===== config.mk =====
export PLATFORM = ihp-sg13g2
export DESIGN_NAME = adder_traffic_gen
export DESIGN_NICKNAME = d
export VERILOG_FILES = /design/src/rtl/adder_traffic_gen.sv
export SDC_FILE = /design/constraint.sdc
export NUM_CORES = 1
export LEC_CHECK = 0
export BUFFER_PORTS_ARGS = -buffer_cell sg13g2_buf_2
export CORE_MARGIN = 18
export CORE_UTILIZATION = 25
export DETAILED_ROUTE_END_ITERATION = 6
export SLEW_MARGIN = 30
export SYNTH_ARGS = -nofsm -noshare
export SYNTH_HDL_FRONTEND = slang
export SYNTH_SLANG_ARGS = --single-unit
export TNS_END_PERCENT = 10

===== constraint.sdc =====
create_clock -name clk -period 2.9 [get_ports clk]
set_input_delay 0.145 -clock clk [delete_from_list [all_inputs] [get_ports clk]]
set_output_delay 0.145 -clock clk [all_outputs]
set_load 0.01 [all_outputs]

===== src/rtl/adder_traffic_gen.sv =====
// Packet/flit operand stimulus generator (thermometer, alternate, LFSR) for datapath energy runs.
// Optional toggle counter is built when ADDER_TRAFFIC_TOGGLE_CNT_EN is defined.
module adder_traffic_gen #(
    parameter int unsigned    N         = 25,
    parameter int unsigned    STEP_BITS = 18,
    parameter logic [2*N-1:0] LFSR_POLY = (2*N)'(3),
    parameter logic [2*N-1:0] LFSR_SEED = (2*N)'(1),
    parameter int unsigned    CW        = 16
) (
    input  logic          clk,
    input  logic          rst,
    input  logic          start,
    input  logic [CW-1:0] cfg_payload,
    input  logic [CW-1:0] cfg_gap,
    input  logic [CW-1:0] cfg_packets,
    input  logic [1:0]    cfg_mode,
    output logic          flit_valid,
    input  logic          flit_ready,
    output logic          flit_head,
    output logic          flit_tail,
    output logic [N-1:0]  operand_a,
    output logic [N-1:0]  operand_b,
    output logic          busy,
    output logic          done,
    output logic [31:0]   toggle_cnt
);

    localparam int unsigned W     = 2 * N;
    localparam int unsigned CBITS = $clog2(2 * W + 1);
    localparam int unsigned PBITS = $clog2(W + 1);

    typedef enum logic [1:0] {IDLE, SEND, GAP, FIN} state_t;

    state_t             state_q;
    logic [CW-1:0]      payload_q, gap_q, packets_q;
    logic [1:0]         mode_q;
    logic [CW-1:0]      flit_idx_q, pkt_idx_q, gap_cnt_q;
    logic [CBITS-1:0]   therm_q;
    logic               alt_q;
    logic [W-1:0]       lfsr_q;
    logic [W-1:0]       word_q;
    logic               valid_q, head_q, tail_q, busy_q, done_q;

    function automatic logic [CBITS-1:0] therm_step(input logic [CBITS-1:0] c);
        logic [CBITS-1:0] s;
        s = c + CBITS'(STEP_BITS);
        if (s > CBITS'(W)) s = s - CBITS'(W + 1);
        return s;
    endfunction

    function automatic logic [W-1:0] lfsr_step(input logic [W-1:0] l);
        return (l >> 1) ^ (l[0] ? LFSR_POLY : '0);
    endfunction

    function automatic logic [W-1:0] pattern(input logic [1:0] mode, input logic [CBITS-1:0] c,
                                             input logic alt, input logic [W-1:0] l);
        case (mode)
            2'd1:    pattern = {W{alt}};
            2'd2:    pattern = l;
            default: pattern = ~({W{1'b1}} << c);
        endcase
    endfunction

    logic [CBITS-1:0] therm_adv_c;
    logic [W-1:0]     lfsr_adv_c, word_adv_c, word_first_c;
    logic             last_pkt_c, gap_end_c, adv_c;
    logic [CW-1:0]    adv_idx_c;

    // Next-word generation and the decision to present a new flit this edge
    always_comb begin
        therm_adv_c  = therm_step(therm_q);
        lfsr_adv_c   = lfsr_step(lfsr_q);
        word_adv_c   = pattern(mode_q, therm_adv_c, ~alt_q, lfsr_adv_c);
        word_first_c = pattern(cfg_mode, therm_step(CBITS'(0)), 1'b1, lfsr_step(LFSR_SEED));
        last_pkt_c   = (pkt_idx_q == packets_q - CW'(1));
        gap_end_c    = (gap_cnt_q == gap_q - CW'(1));
        adv_c        = 1'b0;
        adv_idx_c    = '0;
        case (state_q)
            SEND: begin
                if (flit_ready) begin
                    if (!tail_q) begin
                        adv_c     = 1'b1;
                        adv_idx_c = flit_idx_q + CW'(1);
                    end else if (!last_pkt_c && gap_q == '0) begin
                        adv_c = 1'b1;
                    end
                end
            end
            GAP:     adv_c = gap_end_c;
            default: ;
        endcase
    end

    always_ff @(posedge clk) begin
        if (rst) begin
            state_q    <= IDLE;
            payload_q  <= '0;
            gap_q      <= '0;
            packets_q  <= '0;
            mode_q     <= '0;
            flit_idx_q <= '0;
            pkt_idx_q  <= '0;
            gap_cnt_q  <= '0;
            therm_q    <= '0;
            alt_q      <= 1'b0;
            lfsr_q     <= LFSR_SEED;
            word_q     <= '0;
            valid_q    <= 1'b0;
            head_q     <= 1'b0;
            tail_q     <= 1'b0;
            busy_q     <= 1'b0;
            done_q     <= 1'b0;
        end else begin
            case (state_q)
                IDLE: begin
                    if (start) begin
                        payload_q  <= cfg_payload;
                        gap_q      <= cfg_gap;
                        packets_q  <= cfg_packets;
                        mode_q     <= cfg_mode;
                        flit_idx_q <= '0;
                        pkt_idx_q  <= '0;
                        gap_cnt_q  <= '0;
                        busy_q     <= 1'b1;
                        if (cfg_payload == '0 || cfg_packets == '0) begin
                            state_q <= FIN;
                            therm_q <= '0;
                            alt_q   <= 1'b0;
                            lfsr_q  <= LFSR_SEED;
                        end else begin
                            state_q <= SEND;
                            therm_q <= therm_step(CBITS'(0));
                            alt_q   <= 1'b1;
                            lfsr_q  <= lfsr_step(LFSR_SEED);
                            word_q  <= word_first_c;
                            valid_q <= 1'b1;
                            head_q  <= 1'b1;
                            tail_q  <= (cfg_payload == CW'(1));
                        end
                    end
                end
                SEND: begin
                    if (flit_ready && tail_q) begin
                        if (last_pkt_c) begin
                            state_q <= FIN;
                            valid_q <= 1'b0;
                            head_q  <= 1'b0;
                            tail_q  <= 1'b0;
                            busy_q  <= 1'b0;
                            done_q  <= 1'b1;
                        end else begin
                            pkt_idx_q <= pkt_idx_q + CW'(1);
                            if (gap_q != '0) begin
                                state_q   <= GAP;
                                gap_cnt_q <= '0;
                                valid_q   <= 1'b0;
                                head_q    <= 1'b0;
                                tail_q    <= 1'b0;
                            end
                        end
                    end
                end
                GAP: begin
                    if (gap_end_c) state_q <= SEND;
                    else           gap_cnt_q <= gap_cnt_q + CW'(1);
                end
                FIN: begin
                    // An empty run enters FIN without done, so it spends one extra cycle here
                    if (done_q) begin
                        state_q <= IDLE;
                        done_q  <= 1'b0;
                    end else begin
                        done_q <= 1'b1;
                        busy_q <= 1'b0;
                    end
                end
                default: state_q <= IDLE;
            endcase
            if (adv_c) begin
                therm_q    <= therm_adv_c;
                alt_q      <= ~alt_q;
                lfsr_q     <= lfsr_adv_c;
                word_q     <= word_adv_c;
                valid_q    <= 1'b1;
                head_q     <= (adv_idx_c == '0);
                tail_q     <= (adv_idx_c == payload_q - CW'(1));
                flit_idx_q <= adv_idx_c;
            end
        end
    end

    assign flit_valid = valid_q;
    assign flit_head  = head_q;
    assign flit_tail  = tail_q;
    assign operand_a  = word_q[N-1:0];
    assign operand_b  = word_q[W-1:N];
    assign busy       = busy_q;
    assign done       = done_q;

`ifdef ADDER_TRAFFIC_TOGGLE_CNT_EN
    logic [W-1:0]     prev_q;
    logic [31:0]      toggle_q;
    logic [PBITS-1:0] pop_c;
    logic [W-1:0]     diff_c;
    logic [32:0]      sum_c;

    // Hamming distance between the flit being transferred and the previously transferred word
    always_comb begin
        diff_c = word_q ^ prev_q;
        pop_c  = '0;
        for (int i = 0; i < W; i++) pop_c = pop_c + PBITS'(diff_c[i]);
        sum_c  = {1'b0, toggle_q} + 33'(pop_c);
    end

    always_ff @(posedge clk) begin
        if (rst) begin
            prev_q   <= '0;
            toggle_q <= '0;
        end else if (state_q == IDLE && start) begin
            toggle_q <= '0;
        end else if (valid_q && flit_ready) begin
            prev_q   <= word_q;
            toggle_q <= sum_c[32] ? 32'hFFFF_FFFF : sum_c[31:0];
        end
    end

    assign toggle_cnt = toggle_q;
`else
    assign toggle_cnt = '0;
`endif

endmodule


==> results of run 1 <==
[per-layer routing]
| metal | global-route usage [%] | wire length (um) |
|---|---|---|
| Metal4 | 0.0579 | 1220 |
| Metal5 | 0 | 4 |
| Metal2 | 13.5 | 22900 |
| Metal3 | 9.71 | 21400 |
[worst register-to-register path, delay by kind of cell, from the launching register on]
kind,cells,stage delay [ps]
buffers and inverters,2,340
AOI/OAI and AO/OA,4,790
DFF,1,230
and+or+nand+nor,5,1030
[sequential cells by signal, indices dropped and copies added, names as in the netlist, 2 cells and up]
| register | count |
|---|---|
| flit_idx_q | 16 |
| gap_cnt_q | 16 |
| gap_q | 16 |
| lfsr_q | 2 |
| mode_q | 2 |
| packets_q | 16 |
| payload_q | 16 |
| pkt_idx_q | 16 |
| state_q | 2 |
| therm_q | 7 |
| word_q | 50 |
[placed cells by master, fill, tap and decap left out, drive strengths merged]
| master | instances |
|---|---|
| dlygate4sd3 | 6 |
| nand2b | 34 |
| nor2b | 35 |
| or4 | 10 |
| a21oi | 131 |
| nor3 | 57 |
| o21ai | 83 |
| nor2 | 96 |
| nand3b | 16 |
| nand2 | 192 |
| inv | 69 |
| or2 | 14 |
| tielo | 32 |
| nor4 | 45 |
| and2 | 30 |
| or3 | 9 |
| and3 | 7 |
| nand4 | 32 |
| a22oi | 12 |
| a21o | 33 |
| mux2 | 27 |
| nand3 | 47 |
| xnor2 | 49 |
| buf | 247 |
| and4 | 5 |
| tiehi | 165 |
| a221oi | 37 |
| xor2 | 17 |
| dfrbpq | 165 |
[through the flow]
step                worst slack, ps  hold slack, ps
finish                          378            31.9
global route                    144            2.15
CTS                             408           0.260
detailed placement              446             276
global placement                492             279
floorplan                       964             251
[cells by family after synthesis]
group	count (synthesis)	share of synthesized area (%)
mux	27	2.42
xor+xnor	66	4.72
simple gates	629	28.1
compound gates	296	15.0
flops	165	39.8
other cells	2	0.0715
buf+inv	229	9.91
[final cells by class]
type,count,area [um2]
Sequential cell,165,8080
Timing Repair Buffer,204,1730
Clock inverter,5,27.2
Clock buffer,49,2220
Inverter,64,350
Multi-Input combinational cell,1018,10200
Tie cell,197,1430
Fill cell,5449,56600
[power groups by stage]
stage | clock network (uW) | registers [uW] | logic, uW
2_1_floorplan | 0 | 3520 | 1020
3_3_place_gp | 0 | 3570 | 1290
3_5_place_dp | 0 | 3580 | 1320
4_1_cts | 3410 | 3560 | 1330
5_1_grt | 3510 | 3580 | 1490
6_report | 3380 | 3560 | 1340
[worst max path at each step]
stage                         startpoint                    endpoint  slack, ps
3_5_place_dp   packets_q[1]$_SDFFE_PP0P_     word_q[43]$_SDFFE_PP0P_        450
2_1_floorplan  packets_q[1]$_SDFFE_PP0P_  gap_cnt_q[11]$_SDFFE_PP0P_        960
4_1_cts        packets_q[1]$_SDFFE_PP0P_   gap_cnt_q[5]$_SDFFE_PP0P_        410
5_1_grt        packets_q[1]$_SDFFE_PP0P_   gap_cnt_q[6]$_SDFFE_PP0P_        140
6_report       packets_q[1]$_SDFFE_PP0P_     word_q[44]$_SDFFE_PP0P_        380
3_3_place_gp   packets_q[1]$_SDFFE_PP0P_     word_q[37]$_SDFFE_PP0P_        490
==> metrics.txt, run 1 <==
port buffer count=108; Total Power=8270 uW; FP Rows=75; worst r2r src=packets_q[1]$_SDFFE_PP0P_; Rel. slew slack=roughly four fifths; sw frac=22.9%; clk root buf=buf_16; cell family with most CP delay=simple AND/OR/NAND/NOR gates; core box area=80700 um2; syn avg cell area=14.4 um2; DR pass1 iterations=4; post-synth cell types=42; Area after DPL=21700 um2; Clock Latency Late Sink=300 ps; gr ovfl total=0; wirelength, routed=~46 mm; final hold violations=0; Die ar.=103000 um2; Final Max Slew Viols=0; mapped cell area=~20000 um2; post-CTS setup repair buffer count=0; Int Pwr=6370 uW; Resized Gates After CTS=0; pins over their fanout limit=1; fin util=29.8%; clock sink count=165; CTS Hold Bufs=6; P_leak=3.65 uW; endpoint class of the critical path=flip-flop; outcome=finished, violations left; Crit path required time=3050 ps; hold_sp=cfg_gap[9]; CP Launch Type=flip-flop; Synth Flop Type=dfrbpq_1; Die W=321 um; CTS Buffer Depth=3; Reg2Reg Setup Slack=380 ps; tapcell count=0; Die Y-Extent=about 320 um; GRT Util Overall=5.72%; DP Cell Count=about 1.6k; R2R Path End=word_q[44]$_SDFFE_PP0P_; number of global-route vias before repair=~11k; Vias=10.2k; non-filler cells in the finished layout=1702; CTS tree=built; Yosys warnings=1; wire per inst=26.8 um; post-route cell area=24000 um2; DRC=0; htree depth=5; Levels on crit path=11; maximum vdd drop=6450 uV; Initial Util=between 20% and 30%; Setup Viol. Count Final=0; worst slew pin tran=533 ps; reg2reg path depth=11; Hold Crit Class=in -> reg; CP max stage cell=a221oi_1; Synth area leader=dfrbpq_1; routability cong.=0.488; area share of the largest cell type after synthesis=39.8%; skew final=10.7 ps; Layout Nets=1753; critical-path cell list=or4_1 > nor3_2 > a21o_1 > nand4_1 > and3_1 > a221oi_1 > nor2_2 > buf_1 > o21ai_1 > buf_1 > a221oi_1; antenna violations before repair=0; Comb pwr share=16.2%; I/O pins=between 100 and 150; share of layout cells above drive strength 1=between 10% and 20%; RSZ-0062 raised after global routing=false; DR vias/cell=between 6 and 7; sequential area share after synthesis=39.8%; Iter 0 DRT Violations=528; count leader, synth=nand2_1; Switch Pwr=between 1500 and 2000 uW; setup TNS=0 ps; Hold Path End=gap_q[9]$_SDFFE_PP0P_; detailed placer's ending HPWL=about 36 mm; failing checks=fanout limit; Yosys reg bits=165; post-route ant nets=0; Worst Path Buf+Inv=2; largest cells by area after synthesis=dfrbpq_1 40%, nand2_1 6.7%, a21oi_1 5.7%, buf_1 4.0%, o21ai_1 3.7%; Antenna Diode Count=0; Flop pwr share=43.0%; Area growth, synth to finish=18.4%; CP arrival=2680 ps; clk slew on worst S/H paths=around 20 ps; fmax=397 MHz; Mapped Cells=between 1k and 1.5k; worst-path maximum fanout=8; max incr delay on CP=between 400 and 500 ps; Max-cap violations=0; first-pass GRT wire length=70.3 mm; Crit Path Class=reg -> reg; power per cell area=344 nW/um2; largest net degree at the start of global routing=17; Clk network pwr share=40.8%; top post-synthesis cells by count=188 x nand2_1, 165 x dfrbpq_1, 128 x a21oi_1; hold path cells=3; minimum period implied by the final worst setup slack=2520 ps; total CTS buffers=49; Tcrit/Tclk final=87.0%
Note: power is estimated with default switching activity, not from simulation.
==> run 2, diff against run 1 <==
Settings changed: CELL_PAD_IN_SITES_DETAIL_PLACEMENT from default to 0, CELL_PAD_IN_SITES_GLOBAL_PLACEMENT from default to 1, PLACE_DENSITY from default to 0.57.
==> run 2 against run 1 <==
  * The flow still finishes with violations (fanout limit)
  * Count of clock-buffer cells in the layout is the same
  * Worst setup slack better by 82 ps
  * Cell area up 1.8%
  * Clock skew decreased by 6.0 ps
  * Via count shrank 0.90%
  * Final cell count grew 1.8%
  * Clock power barely moved
  * Hold slack improved by 6.0 ps
  * Sequential share of layout area shrank 0.61 points
  * Core utilization increased by 0.55 points
  * Combinational power is essentially flat
  * Global-route usage increased by 0.32 points
  * Critical endpoint is now word_q[43]$_SDFFE_PP0P_
  * Largest cell class unchanged
==> metrics.txt, run 2 (synthesized netlist as in run 1, its figures left out) <==
outcome=finished, violations left (unchanged); failing checks=fanout limit (unchanged); wire length on Metal4=312 um (was 1.22 mm); Hold Crit Class=in -> reg (unchanged); worst-path maximum fanout=8 (unchanged); Die Y-Extent=321 um (unchanged); post-CTS setup repair buffer count=0 (unchanged); multi-input logic area=10200 um2 (unchanged); Tcrit/Tclk final=84.1% (was 87.0%); routability cong.=0.479 (was 0.488); FP Rows=75 (unchanged); DR vias/cell=5.84 (was 6.00); I/O pins=141 (unchanged); detailed placer's ending HPWL=38.0 mm (was 36.1 mm); commonest non-fill, non-tap cell in the layout=nand2_1 (unchanged); hold_sp=cfg_payload[14] (was cfg_gap[9]); worst slew pin tran=524 ps (was 533 ps); DP Cell Count=1649 (was 1642); Die W=321 um (unchanged); maximum vdd drop=7850 uV (was 6450 uV); Crit path required time=3080 ps (was 3050 ps); Biggest register=word_q (unchanged); number of global-route vias before repair=10.5k (about the same); Initial Util=25.2% (unchanged); Vias=10.1k (was 10.2k); power per cell area=339 nW/um2 (was 344 nW/um2); CTS tree=built (unchanged); first-pass GRT wire length=72.3 mm (was 70.3 mm); max incr delay on CP=420 ps (about the same); CP Launch Type=flip-flop (unchanged); endpoint class of the critical path=flip-flop (unchanged); commonest non-fill, non-tap cells in the layout=188 x nand2_1, 165 x dfrbpq_1, 165 x tiehi (unchanged); non-filler cells in the finished layout=1733 (was 1702); antenna violations before repair=0 (unchanged); clock sink count=165 (unchanged); Rel. slew slack=79.1% (was 78.8%); Antenna Diode Count=0 (unchanged); largest net degree at the start of global routing=17 (unchanged); Area after DPL=21700 um2 (about the same); pins over their fanout limit=1 (unchanged); skew final=4.76 ps (was 10.7 ps); Iter 0 DRT Violations=467 (was 528); Top Usage Layer GRT=Metal2 (unchanged); Largest register FFs=50 (unchanged); DRC=0 (unchanged); Final Max Slew Viols=0 (unchanged); Reg area=8080 um2 (unchanged); cell family with most CP delay=simple AND/OR/NAND/NOR gates (unchanged); crit path from=packets_q[1]$_SDFFE_PP0P_ (unchanged); DRT Metal2 WL=24.7 mm (was 22.9 mm); CTS Buffer Depth=3 (unchanged); Setup Viol. Count Final=0 (unchanged); critical-path cell list=or4_1 > nor3_2 > nand2_2 > mux2_1 > nor4_2 > a221oi_1 > buf_1 > nor4_2 > buf_1 > and2_1 > a21o_1 (was or4_1 > nor3_2 > a21o_1 > nand4_1 > and3_1 > a221oi_1 > nor2_2 > buf_1 > o21ai_1 > buf_1 > a221oi_1); Layout Nets=1784 (was 1753); GR Metal4 Demand/Resource=0.0207% (was 0.0579%); Die ar.=103000 um2 (unchanged); fillcell total=5485 (was 5449); tapcell count=0 (unchanged); Area growth, synth to finish=20.6% (was 18.4%); CP arrival=2620 ps (was 2680 ps); CP max stage cell=nor4_2 (was a221oi_1); post-route cell area=24500 um2 (was 24000 um2); Clock Latency Late Sink=290 ps (was 300 ps); RSZ-0062 raised after global routing=false (unchanged); port buffer count=108 (unchanged); P_leak=3.61 uW (was 3.65 uW); Crit Path Class=reg -> reg (unchanged); core box area=80700 um2 (unchanged); DR pass1 iterations=4 (unchanged); Max-cap violations=0 (unchanged); htree depth=5 (unchanged); GRT Util Overall=6.04% (was 5.72%); worst r2r src=packets_q[1]$_SDFFE_PP0P_ (unchanged); post-route ant nets=0 (unchanged); final hold violations=0 (unchanged); Worst Path Buf+Inv=2 (unchanged); clk slew on worst S/H paths=20 ps (about the same); share of layout cells above drive strength 1=10.8% (was 11.1%); Metal2 Usage GRT=14.1% (was 13.5%); minimum period implied by the final worst setup slack=2440 ps (was 2520 ps); total CTS buffers=49 (unchanged); Metal3 WL post-DR=22.5 mm (was 21.4 mm); clk root buf=buf_16 (unchanged); setup TNS=0 ps (unchanged); wire per inst=27.4 um (was 26.8 um); wirelength, routed=47.6 mm (was 45.5 mm); GR Layer Usage Metal3=10.4% (was 9.71%); fmax=410 MHz (was 397 MHz); gr ovfl total=0 (unchanged)
==> run 2: changes by cell type in the layout (fill, tap and decap cells not counted) <==
| cell | delta |
|---|---|
| dlygate4sd3_1 | +24 |
| buf_2 | -1 |
| buf_1 | +8 |
==> run 2: power by group <==
group / internal, uW / switching, uW
registers: 3410 / 147
logic: 534 / 826
clock network: 2450 / 931
total: 6390 / 1900
==> run 2: tightest hold or removal path, stage by stage <==
cell and delay, ps:
buf_2 60, nand2_1 30, a21oi_1 50
==> run 2: repair_timing <==
action                                  in CTS  in global routing
endpoints found under the setup margin       0                  0
endpoints found under the hold margin       30                  0
hold buffers                                30                  0
gates resized for setup                      0                  0
==> run 2: worst paths after layout <==
kind | end | slack [ps] | depth (start not counted)
worst max-delay path | word_q[43]$_SDFFE_PP0P_ | 460 | 11
worst min-delay path | payload_q[14]$_SDFFE_PP0P_ | 40 | 3
worst max register to register | word_q[43]$_SDFFE_PP0P_ | 460 | 11
worst min register to register | word_q[39]$_SDFFE_PP0P_ | 280 | 2
==> run 2: cell type report <==
cell class / instances / area share [%]
clock buffer: 49 / 9.08
clock inverter: 5 / 0.111
inverter: 64 / 1.43
multi-input combinational: 1018 / 41.7
sequential: 165 / 33.0
tie: 197 / 5.84
timing repair buffer: 235 / 8.88
==> run 2: metal layers <==
layer | part of all wire [%] | up-vias
Metal1 | - | 5387
Metal2 | 52 | 4673
Metal4 | 0.66 | 0
Metal3 | 47 | 66
Metal5 | 0 | -
==> run 2: metrics by stage <==
stage          worst slack, ps  power (uW)  util [%]  hold slack (ps)
2_1_floorplan              964        4540         -              251
4_1_cts                    376        8380      30.3             1.61
6_report                   460        8300      30.3             37.9
5_1_grt                    203        8670      30.3             3.97
3_5_place_dp               421        4920      27.0              280
3_3_place_gp               451        4910      27.0              277
==> run 3, diff against run 2 <==
Settings changed: ABC_AREA from default to 1, PLACE_DENSITY 0.57 to 0.58.
Clock period 2.9 ns to 2.3 ns, I/O delays scaled along.
==> run 3 against run 2 <==
  * The flow finishes with violations (fanout limit, setup timing)
  * Count of clock-buffer cells in the layout unchanged
  * Non-clock buffer count increased by 139
  * First-iteration DRC count decreased by 36%
  * Combinational power increased to 2.7 times the previous value
  * Synthesized cell count decreased by 11%
  * Global-route usage decreased by 0.25 points
==> metrics.txt, run 3 <==
syn avg cell area=13.7 um2 (was 14.4 um2); Area after DPL=20700 um2 (was 21700 um2); Layout Nets=1853 (was 1784); clk slew on worst S/H paths=30 ps (was 20 ps); RSZ-0062 raised after global routing=true (was false); non-filler cells in the finished layout=1802 (was 1733); Tcrit/Tclk final=111% (was 84.1%); largest cells by area after synthesis=dfrbpq_1 47%, a21oi_1 8.2%, nand2_1 8.1%, nor2_1 6.4%, o21ai_1 6.0% (was dfrbpq_1 40%, nand2_1 6.7%, a21oi_1 5.7%, buf_1 4.0%, o21ai_1 3.7%); Yosys reg bits=165 (unchanged); clock sink count=165 (unchanged); I/O pins=141 (unchanged); count leader, synth=nand2_1 (unchanged); Rel. slew slack=85.4% (was 79.1%); routability cong.=0.509 (was 0.479); first-pass GRT wire length=61.3 mm (was 72.3 mm); gr ovfl total=0 (unchanged); Synth area leader=dfrbpq_1 (unchanged); maximum vdd drop=15000 uV (was 7850 uV); Clock Latency Late Sink=380 ps (was 290 ps); share of layout cells above drive strength 1=17.7% (was 10.8%); Initial Util=25.3% (was 25.2%); commonest non-fill, non-tap cells in the layout=170 x nand2_1, 166 x buf_1, 165 x tiehi (was 188 x nand2_1, 165 x dfrbpq_1, 165 x tiehi); fmax=393 MHz (was 410 MHz); worst-path maximum fanout=8 (unchanged); Yosys warnings=1 (unchanged); core box area=68500 um2 (was 80700 um2); number of global-route vias before repair=9655 (was 10.5k); Antenna Diode Count=0 (unchanged); wirelength, routed=39.9 mm (was 47.6 mm); Largest register FFs=50 (unchanged); Crit Path Class=reg -> reg (unchanged); worst slew pin tran=367 ps (was 524 ps); GRT Util Overall=5.78% (was 6.04%); wire length on Metal4=355 um (was 312 um); DRT Metal2 WL=21.4 mm (was 24.7 mm); post-route cell area=23800 um2 (was 24500 um2); Crit path required time=2550 ps (was 3080 ps); cell family with most CP delay=simple AND/OR/NAND/NOR gates (unchanged); DP Cell Count=1679 (was 1649); Die W=299 um (was 321 um); Metal3 WL post-DR=18.1 mm (was 22.5 mm); largest net degree at the start of global routing=17 (unchanged); detailed placer's ending HPWL=31.6 mm (was 38.0 mm); Area growth, synth to finish=37.3% (was 20.6%); outcome=finished, violations left (unchanged); power per cell area=489 nW/um2 (was 339 nW/um2); Reg area=8080 um2 (about the same); endpoint class of the critical path=flip-flop (unchanged); total CTS buffers=49 (unchanged); Synth Flop Type=dfrbpq_1 (unchanged); FP Rows=69 (was 75); Die Y-Extent=299 um (was 321 um); final hold violations=0 (unchanged); Setup Viol. Count Final=81 (was 0); crit path setup slack, layout=-242 ps (was 460 ps); Hold Crit Class=in -> reg (unchanged); DR pass1 iterations=4 (unchanged); Mapped Cells=1259 (was 1414); mapped cell area=17300 um2 (was 20300 um2); setup TNS=-12750 ps (was 0 ps); htree depth=5 (unchanged); CP arrival=2790 ps (was 2620 ps); CP max stage cell=nand4_1 (was nor4_2); CP Launch Type=flip-flop (unchanged); Max-cap violations=0 (unchanged); critical-path cell list=nor2_2 > nand4_1 > buf_2 > nor3_2 > nand4_1 > nor3_2 > nand4_1 > xnor2_1 > nor2_2 > nand3_1 > buf_4 > nand3_1 > nand2_2 > nor2_2 > nand2_2 > buf_8 > a21oi_2 > buf_2 > inv_2 > a21oi_2 (was or4_1 > nor3_2 > nand2_2 > mux2_1 > nor4_2 > a221oi_1 > buf_1 > nor4_2 > buf_1 > and2_1 > a21o_1); Die ar.=89500 um2 (was 103000 um2); CTS tree=built (unchanged); pins over their fanout limit=1 (unchanged); P_leak=2.89 uW (was 3.61 uW); post-synth cell types=32 (was 42); area share of the largest cell type after synthesis=46.7% (was 39.8%); wire per inst=22.1 um (was 27.4 um); DR vias/cell=5.06 (was 5.84); port buffer count=108 (unchanged); Worst Hold Slack=51.3 ps (was 37.9 ps); skew final=10.8 ps (was 4.76 ps); multi-input logic area=8030 um2 (was 10200 um2); clk root buf=buf_8 (was buf_16); Iter 0 DRT Violations=299 (was 467); sequential area share after synthesis=46.7% (was 39.8%); Biggest register=word_q (unchanged); minimum period implied by the final worst setup slack=2540 ps (was 2440 ps); antenna violations before repair=0 (unchanged); failing checks=fanout limit, setup timing (was fanout limit); DRC=0 (unchanged); max incr delay on CP=220 ps (was 420 ps); Final Max Slew Viols=0 (unchanged); Vias=9120 (was 10.1k); post-route ant nets=0 (unchanged); Worst Path Buf+Inv=5 (was 2); fillcell total=4638 (was 5485); tapcell count=0 (unchanged); CTS Buffer Depth=3 (unchanged); top post-synthesis cells by count=192 x nand2_1, 165 x dfrbpq_1, 157 x a21oi_1 (was 188 x nand2_1, 165 x dfrbpq_1, 128 x a21oi_1); commonest non-fill, non-tap cell in the layout=nand2_1 (unchanged)
run 3: final cells by class:
cell class / count / area share (%)
clock buffer: 49 / 6.33
clock inverter: 5 / 0.115
inverter: 154 / 3.70
multi-input combinational: 858 / 33.8
sequential: 165 / 34.0
tie: 197 / 6.02
timing repair buffer: 374 / 16.0
run 3: per-layer routing:
| metal | GRT usage, % | up-vias | part of all wire (%) |
|---|---|---|---|
| Metal1 | - | 5089 | - |
| Metal2 | 13.6 | 3980 | 54 |
| Metal3 | 9.89 | 51 | 45 |
| Metal4 | 0 | 0 | 0.89 |
| Metal5 | 0 | - | 0 |
run 3: where the power goes:
group | switching (uW) | internal (uW) | total [uW]
clock | 998 | 2070 | 3070
sequential | 238 | 4650 | 4890
combinational | 2070 | 1590 | 3660
run 3: worst paths after layout:
check,startpoint,to,slack (ps),cells after the start
hold reg to reg,pkt_idx_q[15]$_SDFFE_PP0P_,pkt_idx_q[15]$_SDFFE_PP0P_,300,1
setup / recovery,packets_q[0]$_SDFFE_PP0P_,word_q[23]$_SDFFE_PP0P_,-240,20
hold / removal,cfg_packets[4],packets_q[4]$_SDFFE_PP0P_,50,3
setup reg to reg,packets_q[0]$_SDFFE_PP0P_,word_q[23]$_SDFFE_PP0P_,-240,20
run 3: logic make-up (layout without fill, tap and decap cells):
logic type / after synthesis / count (layout) / share of synthesized area [%]
buffers and inverters: 234 / 582 / 8.82
XOR/XNOR: 58 / 58 / 4.86
other: 2 / 197 / 0.0839
flip-flops: 165 / 165 / 46.7
AND/OR/NAND/NOR: 515 / 515 / 24.2
AO/OA/AOI/OAI: 285 / 285 / 15.3
run 3: timing repair:
action	CTS	global route
pin swaps	3	20
setup buffers	3	16
cloned	0	0
hold endpoints to repair	50	0
resized for setup	22	94
endpoints found under the setup margin	88	114
hold buffers	50	0
run 3: tightest hold or removal path, stage by stage:
cell and delay, ps:
buf_2 60, o21ai_1 110, a21oi_1 70
run 3: through the flow:
step                      utilization [%]  power [uW]  worst slack, ps
after floorplan                         -        6900            -49.6
after global placement               30.2        8200             -167
after detailed placement             30.2        8200             -231
after CTS                            33.8       11400             -216
after global routing                 34.7       12300             -523
final                                34.7       11600             -242
